<file path="config.mk">
export PLATFORM = ihp-sg13g2
export DESIGN_NAME = cpu_seq_ctrl
export DESIGN_NICKNAME = d
export VERILOG_FILES = /design/src/rtl/cpu_pkg.sv /design/src/rtl/cpu_seq_ctrl_bus_timeout.sv /design/src/rtl/cpu_seq_ctrl.sv
export SDC_FILE = /design/constraint.sdc
export NUM_CORES = 1
export LEC_CHECK = 0
export BUFFER_PORTS_ARGS = -buffer_cell sg13g2_buf_4
export CORE_AREA = 18 18 114 117
export DETAILED_ROUTE_END_ITERATION = 7
export DIE_AREA = 0 0 132 135
export PLACE_DENSITY_LB_ADDON = 0.3
export SETUP_SLACK_MARGIN = 0.5
export SLEW_MARGIN = 20
export SYNTH_ARGS = -nofsm -noshare
export SYNTH_HDL_FRONTEND = slang
export SYNTH_SLANG_ARGS = --single-unit
</file>
<file path="constraint.sdc">
create_clock -name clk -period 4.05 [get_ports clk]
set_input_delay 0.6075 -clock clk [delete_from_list [all_inputs] [get_ports clk]]
set_output_delay 0.6075 -clock clk [all_outputs]
set_load 0.01 [all_outputs]
</file>
<file path="src/rtl/cpu_pkg.sv">
// Shared encodings for the multi-cycle CPU sequencer: FSM states and
// decoder func/opcode values.
package cpu_pkg;

    localparam logic [2:0] S_IDLE   = 3'd0;
    localparam logic [2:0] S_FETCH  = 3'd1;
    localparam logic [2:0] S_DECODE = 3'd2;
    localparam logic [2:0] S_EXEC   = 3'd3;
    localparam logic [2:0] S_MEM    = 3'd4;
    localparam logic [2:0] S_WB     = 3'd5;
    localparam logic [2:0] S_HALT   = 3'd6;
    localparam logic [2:0] S_ERROR  = 3'd7;

    localparam logic [2:0] FUNC_CTRL = 3'b000;
    localparam logic [2:0] FUNC_ALU  = 3'b001;
    localparam logic [2:0] FUNC_MEM  = 3'b010;
    localparam logic [2:0] FUNC_BR   = 3'b011;

    localparam logic [2:0] OP_STORE = 3'b001;
    localparam logic [2:0] OP_HALT  = 3'b111;

    // A wait counter needs to hold 0..limit-1, with at least one bit.
    function automatic int timeout_width(input int limit);
        int w;
        w = $clog2(limit + 1);
        return (w < 1) ? 1 : w;
    endfunction

endpackage

</file>
<file path="src/rtl/cpu_seq_ctrl_bus_timeout.sv">
// Wait-cycle counter shared by the FETCH and MEM handshakes; expired flags
// the last permitted cycle without an ack.
module bus_timeout #(
    parameter int TW = 8
) (
    input  logic          clk,
    input  logic          rst_n,
    input  logic          clear,
    input  logic          tick,
    input  logic [TW-1:0] limit,
    output logic          expired
);

    logic [TW-1:0] cnt_q;
    logic [TW-1:0] cnt_d;

    // The cycle that would take the count to the limit is the expiring one.
    assign expired = tick && (cnt_q >= (limit - TW'(1)));

    always_comb begin
        cnt_d = cnt_q;
        if (clear) begin
            cnt_d = '0;
        end else if (tick && !expired) begin
            cnt_d = cnt_q + TW'(1);
        end
    end

    always_ff @(posedge clk or negedge rst_n) begin
        if (!rst_n) begin
            cnt_q <= '0;
        end else begin
            cnt_q <= cnt_d;
        end
    end

endmodule

</file>
<file path="src/rtl/cpu_seq_ctrl.sv">
// Multi-cycle fetch/decode/execute/mem/writeback sequencer with imem/dmem
// handshakes, bus timeout, and a retired-instruction counter.
//
//  state  | meaning
//  IDLE   | waiting for start after reset
//  FETCH  | imem_req held until imem_ack; ir_load on the ack cycle
//  DECODE | one cycle for decoder outputs to settle; halt check
//  EXEC   | alu_en; branches and nops retire here
//  MEM    | dmem_req held until dmem_ack; stores retire here
//  WB     | register write and PC advance
//  HALT   | parked on halt word until start
//  ERROR  | bus timeout; sticky until reset
module cpu_seq_ctrl
    import cpu_pkg::*;
#(
    parameter int MEM_TIMEOUT = 255,
    parameter int CNT_W       = 32
) (
    input  logic             clk,
    input  logic             rst_n,
    input  logic             start,
    output logic             imem_req,
    input  logic             imem_ack,
    output logic             ir_load,
    input  logic             dec_halt,
    input  logic [2:0]       dec_func,
    input  logic [2:0]       dec_opcode,
    input  logic             br_taken,
    output logic             alu_en,
    output logic             dmem_req,
    output logic             dmem_we,
    input  logic             dmem_ack,
    output logic             rf_we,
    output logic             pc_en,
    output logic             pc_st_flag,
    output logic             pc_we,
    output logic [CNT_W-1:0] retired_cnt,
    output logic             halted,
    output logic             bus_error,
    output logic [2:0]       state
);

    localparam int TW = timeout_width(MEM_TIMEOUT);

    logic [2:0]       state_q;
    logic [2:0]       state_d;
    logic [CNT_W-1:0] retired_q;
    logic [CNT_W-1:0] retired_d;
    logic             to_clear;
    logic             to_tick;
    logic             to_expired;

    always_comb begin
        state_d    = state_q;
        imem_req   = 1'b0;
        ir_load    = 1'b0;
        alu_en     = 1'b0;
        dmem_req   = 1'b0;
        dmem_we    = 1'b0;
        rf_we      = 1'b0;
        pc_we      = 1'b0;
        pc_st_flag = 1'b0;
        halted     = 1'b0;
        bus_error  = 1'b0;
        to_tick    = 1'b0;
        case (state_q)
            S_IDLE: begin
                if (start) state_d = S_FETCH;
            end
            S_FETCH: begin
                imem_req = 1'b1;
                to_tick  = !imem_ack;
                if (imem_ack) begin
                    ir_load = 1'b1;
                    state_d = S_DECODE;
                end else if (to_expired) begin
                    state_d = S_ERROR;
                end
            end
            S_DECODE: begin
                state_d = dec_halt ? S_HALT : S_EXEC;
            end
            S_EXEC: begin
                alu_en = 1'b1;
                case (dec_func)
                    FUNC_ALU: state_d = S_WB;
                    FUNC_MEM: state_d = S_MEM;
                    FUNC_BR: begin
                        pc_we      = 1'b1;
                        pc_st_flag = br_taken;
                        state_d    = S_FETCH;
                    end
                    default: begin
                        pc_we   = 1'b1;
                        state_d = S_FETCH;
                    end
                endcase
            end
            S_MEM: begin
                dmem_req = 1'b1;
                dmem_we  = (dec_opcode == OP_STORE);
                to_tick  = !dmem_ack;
                if (dmem_ack) begin
                    if (dmem_we) begin
                        pc_we   = 1'b1;
                        state_d = S_FETCH;
                    end else begin
                        state_d = S_WB;
                    end
                end else if (to_expired) begin
                    state_d = S_ERROR;
                end
            end
            S_WB: begin
                rf_we   = 1'b1;
                pc_we   = 1'b1;
                state_d = S_FETCH;
            end
            S_HALT: begin
                halted = 1'b1;
                // Resuming steps the PC past the halt word.
                if (start) begin
                    pc_we   = 1'b1;
                    state_d = S_FETCH;
                end
            end
            default: begin
                bus_error = 1'b1;
            end
        endcase
    end

    assign pc_en       = pc_we;
    assign to_clear    = (state_d != state_q) && ((state_d == S_FETCH) || (state_d == S_MEM));
    assign retired_d   = pc_we ? (retired_q + CNT_W'(1)) : retired_q;
    assign retired_cnt = retired_q;
    assign state       = state_q;

    bus_timeout #(
        .TW(TW)
    ) u_bus_timeout (
        .clk    (clk),
        .rst_n  (rst_n),
        .clear  (to_clear),
        .tick   (to_tick),
        .limit  (TW'(MEM_TIMEOUT)),
        .expired(to_expired)
    );

    always_ff @(posedge clk or negedge rst_n) begin
        if (!rst_n) begin
            state_q   <= S_IDLE;
            retired_q <= '0;
        end else begin
            state_q   <= state_d;
            retired_q <= retired_d;
        end
    end

endmodule

</file>
After elaboration in Yosys (flattened, before gate mapping)
Index checks and enable logic that the tools add are counted.
Storage, ports and cells
  register bits: 43
  input port bits: 13
Operators by class
  mux-type cells: 27
  $lt $le $gt $ge: 1
  reductions and logical operators: 12
  add/subtract/negate cells: 2
  equality and inequality tests: 13
Operators with widths (number)
  adder 32 x 1 -> 32 bit, second input constant: 1
  2-to-1 mux 3 bit: 6
  case mux 3 bit (6 select lines): 1
  2-to-1 mux 8 bit: 2
  2-to-1 mux 1 bit: 15
  == test 3 x 1 -> 1 bit, second input constant: 4
  == test 3 x 2 -> 1 bit, second input constant: 4
  == test 3 bit, second input constant: 4
  adder 8 x 1 -> 8 bit, second input constant: 1
  greater-or-equal comparator 8 bit, second input constant: 1
  OR reduction 7 bit: 1
  case mux 3 bit (2 select lines): 1
  case mux 1 bit (4 select lines): 1
  OR reduction 2 bit: 2
  logical AND 1 bit: 3
  logical NOT 1 bit: 3
  logical NOT 3 bit: 1
  != test 3 bit: 1
  case mux 1 bit (2 select lines): 1
  nonzero test 2 bit: 1
  logical OR 1 bit: 1

Depth between registers and ports, before layout
Gate-level depths: netlist (run 1).
  depth after elaboration: 10
  mapped depth: 10
  mapped depth without buffers: 8

Hierarchy
From an unflattened synthesis (run 1), not the netlist that was laid out.
Second synthesis, totals
  cell total of the unflattened synthesis: 299
  area, all modules: 4702.7 um2
By module, submodules not included
  cpu_seq_ctrl: sequential area each 1714.6 um2, area each 3369.2 um2, cells an instance 197, times used 1
  bus_timeout: sequential area each 391.9 um2, area each 1333.5 um2, cells an instance 102, times used 1

Worst setup path after synthesis (run 1)
OpenSTA, ideal clock, no wires.
  kind: input port to output port
  from: input dec_opcode[1]
  to: output pc_we
  setup slack: 2.125 ns
  arrival: 1.317 ns
  stages on the path: 7
  buffers on the path: 2
  cells stage by stage: nor2_1 > nand3_1 > a221oi_1 > a22oi_1 > buf_2 > inv_1 > buf_1
Between the ends
  cells in the longest elaborated chain, start to end: 4
Ends and longest elaborated chain
  start, declared: RTL line cpu_seq_ctrl.sv:27  | input logic [2:0] dec_opcode,
  == test 3 x 1 -> 1 bit: RTL line cpu_seq_ctrl.sv:101  | dmem_we = (dec_opcode == OP_STORE);
  2-to-1 mux 1 bit: RTL line cpu_seq_ctrl.sv:104  | if (dmem_we) begin
  2-to-1 mux 1 bit: RTL line cpu_seq_ctrl.sv:103  | if (dmem_ack) begin
  case mux 1 bit (4 select lines): RTL line cpu_seq_ctrl.sv:66  | case (state_q)
  end, declared: RTL line cpu_seq_ctrl.sv:36  | output logic pc_we,
Every way passes these cells.

Worst setup path after layout (run 1)
  from: input dec_opcode[1]
  to: output pc_en
Between the ends
  cells in the longest elaborated chain, start to end: 4
Ends and longest elaborated chain
  == test 3 x 1 -> 1 bit: RTL line cpu_seq_ctrl.sv:101
  2-to-1 mux 1 bit: RTL line cpu_seq_ctrl.sv:104
  2-to-1 mux 1 bit: RTL line cpu_seq_ctrl.sv:103
  case mux 1 bit (4 select lines): RTL line cpu_seq_ctrl.sv:66
  end, declared: RTL line cpu_seq_ctrl.sv:34  | output logic pc_en,
Every way passes these cells.

==> results of run 1 <==
## stage by stage
step	utilization	hold slack, ns	cells
after global routing	0.553	0.307	298
final	0.553	0.290	298
after CTS	0.553	0.296	298
after global placement	0.535	0.276	284
after detailed placement	0.535	0.283	284
after floorplan	-	0.269	222
## cell families (layout without fill, tap and decap cells)
kind of cell / after synthesis / count (layout) / share of synthesized area
xor+xnor: 35 / 35 / 0.127
simple gates: 98 / 98 / 0.240
compound gates: 27 / 27 / 0.0676
flops: 43 / 43 / 0.527
buf+inv: 19 / 95 / 0.0386
## critical path, delay by kind of cell
kind	cells	cell delay, ns
and+or+nand+nor	2	0.21
buffers and inverters	3	0.33
AOI/OAI and AO/OA	2	0.56
## cell type report
type                       instances  share of cell area
sequential                        43               0.422
multi-input combinational        160               0.348
timing repair buffer              70               0.186
clock buffer                       9              0.0262
inverter                          11              0.0120
clock inverter                     5             0.00545
## state kept, by name, indices dropped and copies added, names as in the netlist
name	count
u_bus_timeout.cnt_q	8
retired_cnt	32
state	3
## how the worst min path moves through the flow
stage / cells past startpoint / slack (ns) / from / to
after floorplan: 2 / 0.27 / u_bus_timeout.cnt_q[7] / u_bus_timeout.cnt_q[7]
after global placement: 1 / 0.28 / retired_cnt[31] / retired_cnt[31]
after detailed placement: 1 / 0.28 / retired_cnt[31] / retired_cnt[31]
after CTS: 1 / 0.30 / retired_cnt[31] / retired_cnt[31]
after global routing: 1 / 0.31 / retired_cnt[28] / retired_cnt[28]
final: 1 / 0.29 / retired_cnt[31] / retired_cnt[31]
## synth_stat cells (all sizes together)
cell	count	area share
dfrbpq	43	0.53
a21o	2	0.0064
a22oi	4	0.011
or4	1	0.0036
nor3	6	0.015
buf	8	0.024
nand3	17	0.039
nor4	1	0.0054
xnor2	28	0.10
nand2b	3	0.0068
and4	7	0.025
or3	5	0.016
nand4	8	0.022
and2	6	0.014
xor2	7	0.025
nand3b	2	0.0064
o21ai	11	0.025
nor2	12	0.024
nand2	19	0.034
a21oi	8	0.018
and3	4	0.013
or2	1	0.0023
nor2b	6	0.014
inv	11	0.015
a221oi	2	0.0073
## per-layer routing
layer,share of wire,up-vias
Metal4,0.0032,0
Metal1,-,950
Metal5,0,-
Metal3,0.39,10
Metal2,0.60,754
## report_power, final
part	switching [mW]	internal, mW
Combinational	0.194	0.152
Clock	0.0923	0.0852
Sequential	0.0341	0.647
==> summary.txt, run 1 <==
Placed design
  – RePlAce Congestion: between 0.4 and 0.5
  – DP Area: 4830 um^2
  – Port Buffers: 58
  – Post-DP HPWL: 5640 um
  – DP Worst Slack: 1.72 ns

CTS
  – Post-CTS sizing: 0
  – CTS tree: done
  – Worst-Skew Late Latency: 0.23 ns
  – # H-tree levels: 3
  – CTS Buf Count: 9
  – Root Driver: buf_4
  – Largest buffer count on any clock path: 2
  – Post-CTS setup buffer count: 0
  – # clock sinks: 43
  – Hold buffers post-CTS: 0
  – Reg clk slew, reported paths: 0.04 ns

Synthesis
  – Syn_nets: 235
  – Warnings, synthesis: 1
  – Synthesized flop and latch total: 43
  – Post-synthesis average cell area: 18.0 um^2
  – Post-Synthesis Cell Area: 4000 um^2
  – Post-Synthesis Cells: 222
  – Post-synth cell types: 30
  – Sequential area share after synthesis: 0.527

Setup path
  – Worst R2R Path Depth: 9
  – Worst Setup EP: pc_en
  – Crit-path most repeated cell: buf_4
  – Startpoint types: input port
  – Slowest CP cell: a22oi_1
  – Worst r2r src: state[1]
  – Critical path class: input port to output port
  – Setup crit start: dec_opcode[1]
  – Required @ worst endpoint: ~3.4 ns
  – Crit-path max cell delay: 0.32 ns
  – CP Capture Type: output port
  – CP cell instances: buf_4, nor2_1, nand3_1, a221oi_1, a22oi_1, inv_1, buf_4
  – Crit path DAT: 1.70 ns
  – Reg-to-reg endpoint: retired_cnt[31]
  – R2R setup slack: 2.04 ns
  – Max Fanout on Critical Path: 7

Power
  – Power Density: around 240 nW/um^2
  – Final Power: roughly 1.2 mW
  – Cell leakage power: 283 nW
  – Max VDD drop: ~0.0016 V

Floorplanning
  – Die ar.: 17800 um^2
  – Number of primary I/O pins: 59
  – Core box area: 9030 um^2
  – Die W: 132 um
  – Tap cells: 0
  – Die Span Y: 135 um
  – # rows: 25
  – Initial Utilization: 0.443

Flow run
  – Max Cap Violations: 0

Timing
  – Worst Max-Slew Pin Slew: 0.398 ns
  – Final Hold Fails: 0
  – Final Max Tran Viols: 0
  – RSZ-0062 raised after global routing: no
  – Max-fanout violation count: 0
  – Total negative slack: 0 ns
  – FMAX: 0.433 GHz
  – Slew headroom: 0.841
  – Crit share post-route: 0.570
  – Slack of the critical path: 1.74 ns
  – Min cycle time layout: 2.31 ns
  – Final setup violation count: 0
  – Post-Route Skew: around 0.0038 ns

Cells and area
  – Total area of sequential cells: around 2100 um^2
  – Area of the multi-input gates: 1740 um^2
  – Fill count: 496
  – Final #Nets: between 300 and 400
  – Commonest non-fill, non-tap cells in the layout: 67 x buf_4, 43 x dfrbpq_1, 28 x xnor2_1, 19 x nand2_1, 17 x nand3_1
  – Area Growth Syn to Fin: 24.8%
  – Design area: 4990 um^2
  – Ratio of cells with drive above 1 in the final layout: 0.242
  – N_diodes: 0
  – Most common cell after layout, fill and taps aside: buf_4

Route
  – TritonRoute pass-1 iters: 4
  – Metal4 wire len: 22 um
  – 1st-iter DRT viols: slightly above 80
  – Routed vias: 1714
  – DRT antenna net count: 0
  – Wl on Metal2: 4210 um
  – Vias per inst: 5.75
  – Wire length per cell: 23.4 um
  – WL final: 6980 um
  – DR DRC count: 0
  – Metal3 wire length: 2750 um

Global route
  – Metal3 Resource Use GR: 0.0767
  – Largest net degree at the start of global routing: 9
  – Gr ovfl total: 0
  – GRT Overall Usage: 0.0566
  – Antenna violations before repair: 0
  – Metal4 Usage GRT: 0
  – Vias in the first global route: 1776
  – GRT Max-Usage Layer: Metal2
  – Global-route wire length before repair: 11200 um
  – Routing usage on Metal2: 0.162

Hold path
  – HP Class: flop to flop

Status
  – Status: finished clean
Note: power is estimated with default switching activity, not from simulation.
==> run 2, diff against run 1 <==
--- a/config.mk
+++ b/config.mk
@@ -5,6 +5,7 @@
 export SDC_FILE = /design/constraint.sdc
 export NUM_CORES = 1
 export LEC_CHECK = 0
+export ABC_AREA = 1
 export BUFFER_PORTS_ARGS = -buffer_cell sg13g2_buf_4
 export CORE_AREA = 18 18 114 117
 export DETAILED_ROUTE_END_ITERATION = 7
==> constraint.sdc (replaced) <==
create_clock -name clk -period 1.85 [get_ports clk]
set_input_delay 0.2775 -clock clk [delete_from_list [all_inputs] [get_ports clk]]
set_output_delay 0.2775 -clock clk [all_outputs]
set_load 0.01 [all_outputs]
==> summary.txt, run 2 <==
Status
  – Status: finished clean

Setup path
  – Crit-path most repeated cell: nand2_2
  – CP cell instances: inv_4, buf_8, nor3_2, nand2_2, nor2_2, nor2_2, and2_2, buf_8, nand2_2, nand3b_1, nor2b_2, nand2_2, nor2b_2, nand2_2, nor2_2, buf_1, nand2_2, inv_2, nor3_2
  – Slowest CP cell: dfrbpq_2
  – Crit-path max cell delay: 0.23 ns (-0.09 ns)
  – Max Fanout on Critical Path: 5 (-2)
  – Required @ worst endpoint: 1.98 ns (-1.46 ns)
  – CP Capture Type: flop
  – Critical path class: flop to flop
  – Startpoint types: flop
  – R2R setup slack: 0.03 ns (-2.01 ns)
  – Crit path DAT: 1.95 ns (+0.25 ns)

Route
  – Vias per inst: 5.40 (-6.2%)
  – WL final: 10400 um (+49%)
  – Metal3 wire length: 3900 um (+42%)
  – Wire length per cell: 22.9 um (-2.1%)
  – DR DRC count: 0 (unchanged)
  – 1st-iter DRT viols: 180 (+120%)
  – TritonRoute pass-1 iters: 4 (unchanged)
  – Routed vias: 2444 (+43%)
  – Metal4 wire len: 410 um (+1800%)
  – DRT antenna net count: 0 (unchanged)
  – Wl on Metal2: 6080 um (+44%)

CTS
  – Reg clk slew, reported paths: 0.05 ns (about the same)
  – Largest buffer count on any clock path: 2 (unchanged)
  – CTS tree: done
  – Worst-Skew Late Latency: 0.24 ns (about the same)
  – # H-tree levels: 3 (unchanged)
  – # clock sinks: 43 (unchanged)
  – Root Driver: buf_4
  – CTS Buf Count: 9 (unchanged)

Timing
  – WHS: 0.230 ns (-0.0601 ns)
  – Worst Max-Slew Pin Slew: 0.214 ns (-0.184 ns)
  – RSZ-0062 raised after global routing: yes
  – Final Hold Fails: 0 (unchanged)
  – Max-fanout violation count: 0 (unchanged)
  – Total negative slack: 0 ns (unchanged)
  – Final setup violation count: 0 (unchanged)
  – Slack of the critical path: 0.0305 ns (-1.71 ns)
  – Slew headroom: 0.915 (+0.0735)
  – FMAX: 0.550 GHz
  – Final Max Tran Viols: 0 (unchanged)
  – Min cycle time layout: around 1.8 ns
  – Crit share post-route: 0.984
  – Post-Route Skew: 0.00464 ns (+0.000804 ns)

Synthesis
  – Top post-synthesis cells by area: dfrbpq_1 53%, nand2_1 6.4%, xnor2_1 5.5%
  – Post-synthesis compound-gate area fraction: 0.0532 (-0.0144)
  – Cell with the most instances after synthesis: dfrbpq_1
  – Post-Synthesis Cell Area: 3990 um^2 (-0.18%)
  – Largest family of logic cells by synthesized area: simple AND/OR/NAND/NOR gates
  – Post-synthesis average cell area: 15.7 um^2 (-13%)
  – XOR/XNOR Fraction of Synth Area: 0.0873 (-0.0398)
  – Area share of the largest cell type after synthesis: 0.528 (+0.000948)
  – Synth area leader: dfrbpq_1
  – Syn_nets: 267 (+14%)
  – Share of synthesized area spent on multiplexers: 0 (unchanged)
  – Sequential area share after synthesis: 0.528 (+0.000948)
  – Top_reg_cell synth: dfrbpq_1
  – Synth cell count leaders: 43 x dfrbpq_1, 35 x inv_1, 35 x nand2_1, 23 x nor2_1, 20 x nor3_1
  – Post-synth cell types: 27 (-10%)
  – Synthesized flop and latch total: 43 (unchanged)
  – Warnings, synthesis: 1 (unchanged)
  – Post-synthesis simple-gate area fraction: 0.273 (+0.0332)
  – Post-Synthesis Cells: 254 (+14%)

Placed design
  – Port Buffers: 58 (unchanged)
  – Post-DP HPWL: 5940 um (+5.2%)
  – DP Worst Slack: 0.0235 ns (-1.70 ns)
  – Placed instance count: 329 (+16%)
  – RePlAce Congestion: 0.490 (-0.85%)

Cells and area
  – Area Growth Syn to Fin: 65.0%
  – Most common cell after layout, fill and taps aside: buf_1
  – N_diodes: 0 (unchanged)
  – Final #Nets: 461 (+50%)
  – Ratio of cells with drive above 1 in the final layout: 0.446 (+0.204)
  – Max reg flops: 32 (unchanged)
  – Post-Layout Cell Count: 453 (+52%)
  – Fill count: 380 (-23%)
  – Commonest non-fill, non-tap cells in the layout: 90 x buf_1, 67 x buf_4, 32 x inv_1, 28 x dfrbpq_1, 23 x buf_2

Power
  – Power Density: 572 nW/um^2 (+140%)
  – Max VDD drop: 0.00568 V (+250%)
  – Cell leakage power: 217 nW (-23%)

Flow run
  – Max Cap Violations: 0 (unchanged)

Floorplanning
  – Number of primary I/O pins: 59 (unchanged)
  – Core box area: 9030 um^2 (unchanged)
  – Die W: 132 um (unchanged)
  – Die Span Y: 135 um (unchanged)
  – Die ar.: 17800 um^2 (unchanged)
  – Initial Utilization: 0.442 (-0.000804)
  – # rows: 25 (unchanged)
  – Tap cells: 0 (unchanged)

Global route
  – Antenna violations before repair: 0 (unchanged)
  – Global-route wire length before repair: 14700 um (+32%)
  – Largest net degree at the start of global routing: 9 (unchanged)
  – Gr ovfl total: 0 (unchanged)
  – GRT Overall Usage: 0.0746 (+0.0180)
  – Vias in the first global route: 2318 (+31%)

Hold path
  – HP Class: input port to async pin
run 2: final cells by class:
cell class,instances,area [um^2],share of cell area
Clock buffer,11,145,0.0220
Clock inverter,5,27.2,0.00413
Inverter,39,249,0.0377
Multi-Input combinational cell,171,1920,0.292
Sequential cell,43,2130,0.324
Timing Repair Buffer,184,2110,0.320
run 2: critical path: cells and delay by family, from the launching register on:
| kind | cells | cell delay, ns |
|---|---|---|
| AND/OR/NAND/NOR | 14 | 1.14 |
| buffers and inverters | 5 | 0.33 |
| flip-flops | 1 | 0.23 |
run 2: metal layers:
metal | part of all wire | global-route usage
Metal3 | 0.38 | 0.104
Metal4 | 0.039 | 0.00273
Metal2 | 0.58 | 0.207
Metal5 | 0 | 0
run 2: metrics by stage:
stage	total power, mW	util	area [um^2]
after floorplan	2.09	-	4090
after global placement	2.49	0.560	5060
after detailed placement	2.50	0.560	5060
after CTS	3.32	0.679	6130
after global routing	3.93	0.730	6590
final	3.77	0.730	6590
run 2: power by group:
part           switching, mW  internal [mW]  total [mW]
clock                  0.224          0.199       0.423
sequential             0.102           1.50        1.60
combinational          0.749          0.996        1.75
total                   1.08           2.69        3.77
run 2: repair_timing:
item                       in CTS  in global routing
gates resized for setup        50                 51
hold endpoints to repair        0                  0
setup endpoints to repair      39                 43
setup buffers                  87                 21
hold buffers                    0                  0
pin swaps                      18                 20
run 2: logic make-up (layout without fill, tap and decap cells):
family / after synthesis / after routing
compound gates: 23 / 23
xor+xnor: 24 / 24
buf+inv: 40 / 239
flops: 43 / 43
simple gates: 124 / 124
run 2: path summary, 6_finish.rpt:
| kind | cells after the start | to | startpoint |
|---|---|---|---|
| setup reg to reg | 19 | u_bus_timeout.cnt_q[6] | state[0] |
| setup / recovery | 19 | u_bus_timeout.cnt_q[6] | state[0] |
| hold / removal | 1 | u_bus_timeout.cnt_q[5] | rst_n |
| min in group clk | 1 | retired_cnt[31] | retired_cnt[31] |
| hold reg to reg | 1 | retired_cnt[31] | retired_cnt[31] |
| max in group asynchronous | 3 | retired_cnt[30] | rst_n |
==> run 3, diff against run 2 <==
--- a/config.mk
+++ b/config.mk
@@ -6,10 +6,11 @@
 export NUM_CORES = 1
 export LEC_CHECK = 0
 export ABC_AREA = 1
-export BUFFER_PORTS_ARGS = -buffer_cell sg13g2_buf_4
 export CORE_AREA = 18 18 114 117
 export DETAILED_ROUTE_END_ITERATION = 7
 export DIE_AREA = 0 0 132 135
+export DONT_BUFFER_PORTS = 1
+export GPL_ROUTABILITY_DRIVEN = 1
 export PLACE_DENSITY_LB_ADDON = 0.3
 export SETUP_SLACK_MARGIN = 0.5
 export SLEW_MARGIN = 20
==> summary.txt, run 3 (synthesis gave the netlist of run 2 again) <==
Status
  – Status: finished clean

Power
  – Max VDD drop: 0.00493 V (-13%)
  – Power Density: 602 nW/um^2 (+5.3%)
  – Final Power: 3.12 mW (-17%)
  – Cell leakage power: 269 nW (+24%)

CTS
  – # clock sinks: 43 (unchanged)
  – Worst-Skew Late Latency: 0.23 ns (about the same)
  – Reg clk slew, reported paths: 0.05 ns (about the same)
  – Root Driver: buf_4
  – # H-tree levels: 3 (unchanged)
  – CTS Buf Count: 9 (unchanged)
  – Largest buffer count on any clock path: 2 (unchanged)
  – CTS tree: done

Setup path
  – CP cell instances: inv_4, buf_2, buf_1, a21oi_1, nor3_2, nor3_2, nor2b_2, inv_2, nand2b_1, nand3b_1, nor2b_2, nand2_2, nor2b_2, nand2_2, nor2_2, buf_1, buf_1, nor3_1
  – R2R setup slack: 0.04 ns (about the same)
  – Worst r2r src: state[0]
  – Startpoint types: flop
  – Slowest CP cell: dfrbpq_2
  – Critical path class: flop to flop
  – CP delay by family, top: simple AND/OR/NAND/NOR gates
  – Required @ worst endpoint: 1.97 ns (about the same)
  – Worst R2R Path Depth: 18 (-1)
  – Crit-path max cell delay: 0.26 ns (+0.03 ns)
  – CP Capture Type: flop
  – Reg-to-reg endpoint: u_bus_timeout.cnt_q[4]
  – Crit path DAT: 1.93 ns (-0.02 ns)
  – Max Fanout on Critical Path: 6 (+1)
  – WP buf/inv: 6 (+1)

Timing
  – FMAX: 0.553 GHz (+0.66%)
  – Final setup violation count: 0 (unchanged)
  – Worst Max-Slew Pin Slew: 0.260 ns (+0.0463 ns)
  – WHS: 0.143 ns (-0.0864 ns)
  – Slew headroom: 0.896 (-0.0185)
  – Slack of the critical path: 0.0424 ns (+0.0119 ns)
  – Final Max Tran Viols: 0 (unchanged)
  – RSZ-0062 raised after global routing: yes
  – Max-fanout violation count: 0 (unchanged)
  – Min cycle time layout: 1.81 ns (-0.0119 ns)
  – Post-Route Skew: 0.00783 ns (+0.00318 ns)
  – Final Hold Fails: 0 (unchanged)
  – Crit share post-route: 0.977 (-0.00644)

Placed design
  – RePlAce Congestion: 0.519 (+5.9%)
  – DP Worst Slack: -0.0291 ns (-0.0526 ns)
  – Port Buffers: 0 (-100%)
  – DP Area: 4270 um^2 (-16%)
  – Post-DP HPWL: 5300 um (-11%)

Floorplanning
  – Die ar.: 17800 um^2 (unchanged)
  – Tap cells: 0 (unchanged)
  – Die W: 132 um (unchanged)
  – Core box area: 9030 um^2 (unchanged)
  – Initial Utilization: 0.442 (unchanged)
  – Die Span Y: 135 um (unchanged)
  – Number of primary I/O pins: 59 (unchanged)
  – # rows: 25 (unchanged)

Route
  – DRT antenna net count: 0 (unchanged)
  – Wire length per cell: 23.4 um (+2.1%)
  – 1st-iter DRT viols: 148 (-18%)
  – Vias per inst: 5.61 (+4.1%)
  – WL final: 8270 um (-20%)
  – Routed vias: 1982 (-19%)
  – TritonRoute pass-1 iters: 4 (unchanged)
  – DR DRC count: 0 (unchanged)

Cells and area
  – Commonest non-fill, non-tap cells in the layout: 67 x buf_1, 36 x inv_1, 28 x dfrbpq_1, 23 x nand2_1, 18 x nand2_2
  – Ratio of cells with drive above 1 in the final layout: 0.320 (-0.126)
  – Area of the multi-input gates: 1890 um^2 (-1.5%)
  – Total area of sequential cells: 2130 um^2 (unchanged)
  – Final core utilization: 0.575 (-0.155)
  – Design area: 5190 um^2 (-21%)
  – Max reg flops: 32 (unchanged)
  – Area Growth Syn to Fin: 30.0%
  – Fill count: 483 (+27%)
  – Final #Nets: 361 (-22%)
  – N_diodes: 0 (unchanged)
  – Most common cell after layout, fill and taps aside: buf_1

Global route
  – GRT Overall Usage: 0.0631 (-0.0115)
  – Vias in the first global route: 1874 (-19%)
  – Largest net degree at the start of global routing: 44 (+35)
  – Gr ovfl total: 0 (unchanged)
  – Global-route wire length before repair: 12200 um (-17%)
  – Antenna violations before repair: 0 (unchanged)

Flow run
  – Max Cap Violations: 0 (unchanged)

Hold path
  – HP Class: input port to async pin
run 3: routing by layer:
metal   wire length (um)  vias up  GRT usage
Metal1                 -     1039          -
Metal2              4580      896      0.176
Metal3              3340       47     0.0886
Metal4               341        0   0.000819
Metal5                 0        -          0
run 3: layout make-up:
class	instances	area share
clock inverter	5	0.00525
multi-input combinational	171	0.365
sequential	43	0.411
clock buffer	11	0.0280
timing repair buffer	84	0.144
inverter	39	0.0458
run 3: worst reg2reg max path, delay by kind of cell (launching register included):
kind / cells / stage delay, ns
and+or+nand+nor: 11 / 0.87
AOI/OAI and AO/OA: 1 / 0.13
DFF: 1 / 0.26
buffers and inverters: 6 / 0.44
run 3: how the worst max path moves through the flow:
stage | startpoint | endpoint | slack (ns) | cells after the start
2_1_floorplan | dec_opcode[1] | retired_cnt[25] | 0.13 | 14
3_3_place_gp | state[0] | retired_cnt[7] | -0.04 | 15
3_5_place_dp | state[0] | retired_cnt[7] | -0.03 | 15
4_1_cts | state[0] | retired_cnt[25] | 0.07 | 15
5_1_grt | state[0] | u_bus_timeout.cnt_q[6] | -0.12 | 17
6_report | state[0] | u_bus_timeout.cnt_q[4] | 0.04 | 18
run 3: what timing repair did:
| action | in CTS | in global routing |
|---|---|---|
| setup buffers | 36 | 22 |
| pin swaps | 14 | 21 |
| endpoints found under the setup margin | 40 | 46 |
| gates resized for setup | 32 | 29 |
| hold buffers | 0 | 0 |
run 3: stage by stage:
stage          setup TNS [ns]  cells
2_1_floorplan               0    254
3_3_place_gp          -0.0664    279
3_5_place_dp          -0.0407    279
4_1_cts                     0    331
5_1_grt                -0.677    353
6_report                    0    353
run 3: where the power goes:
group          internal, mW  switching [mW]
registers              1.50           0.119
clock network         0.199           0.219
logic                 0.553           0.538
total                  2.25           0.876
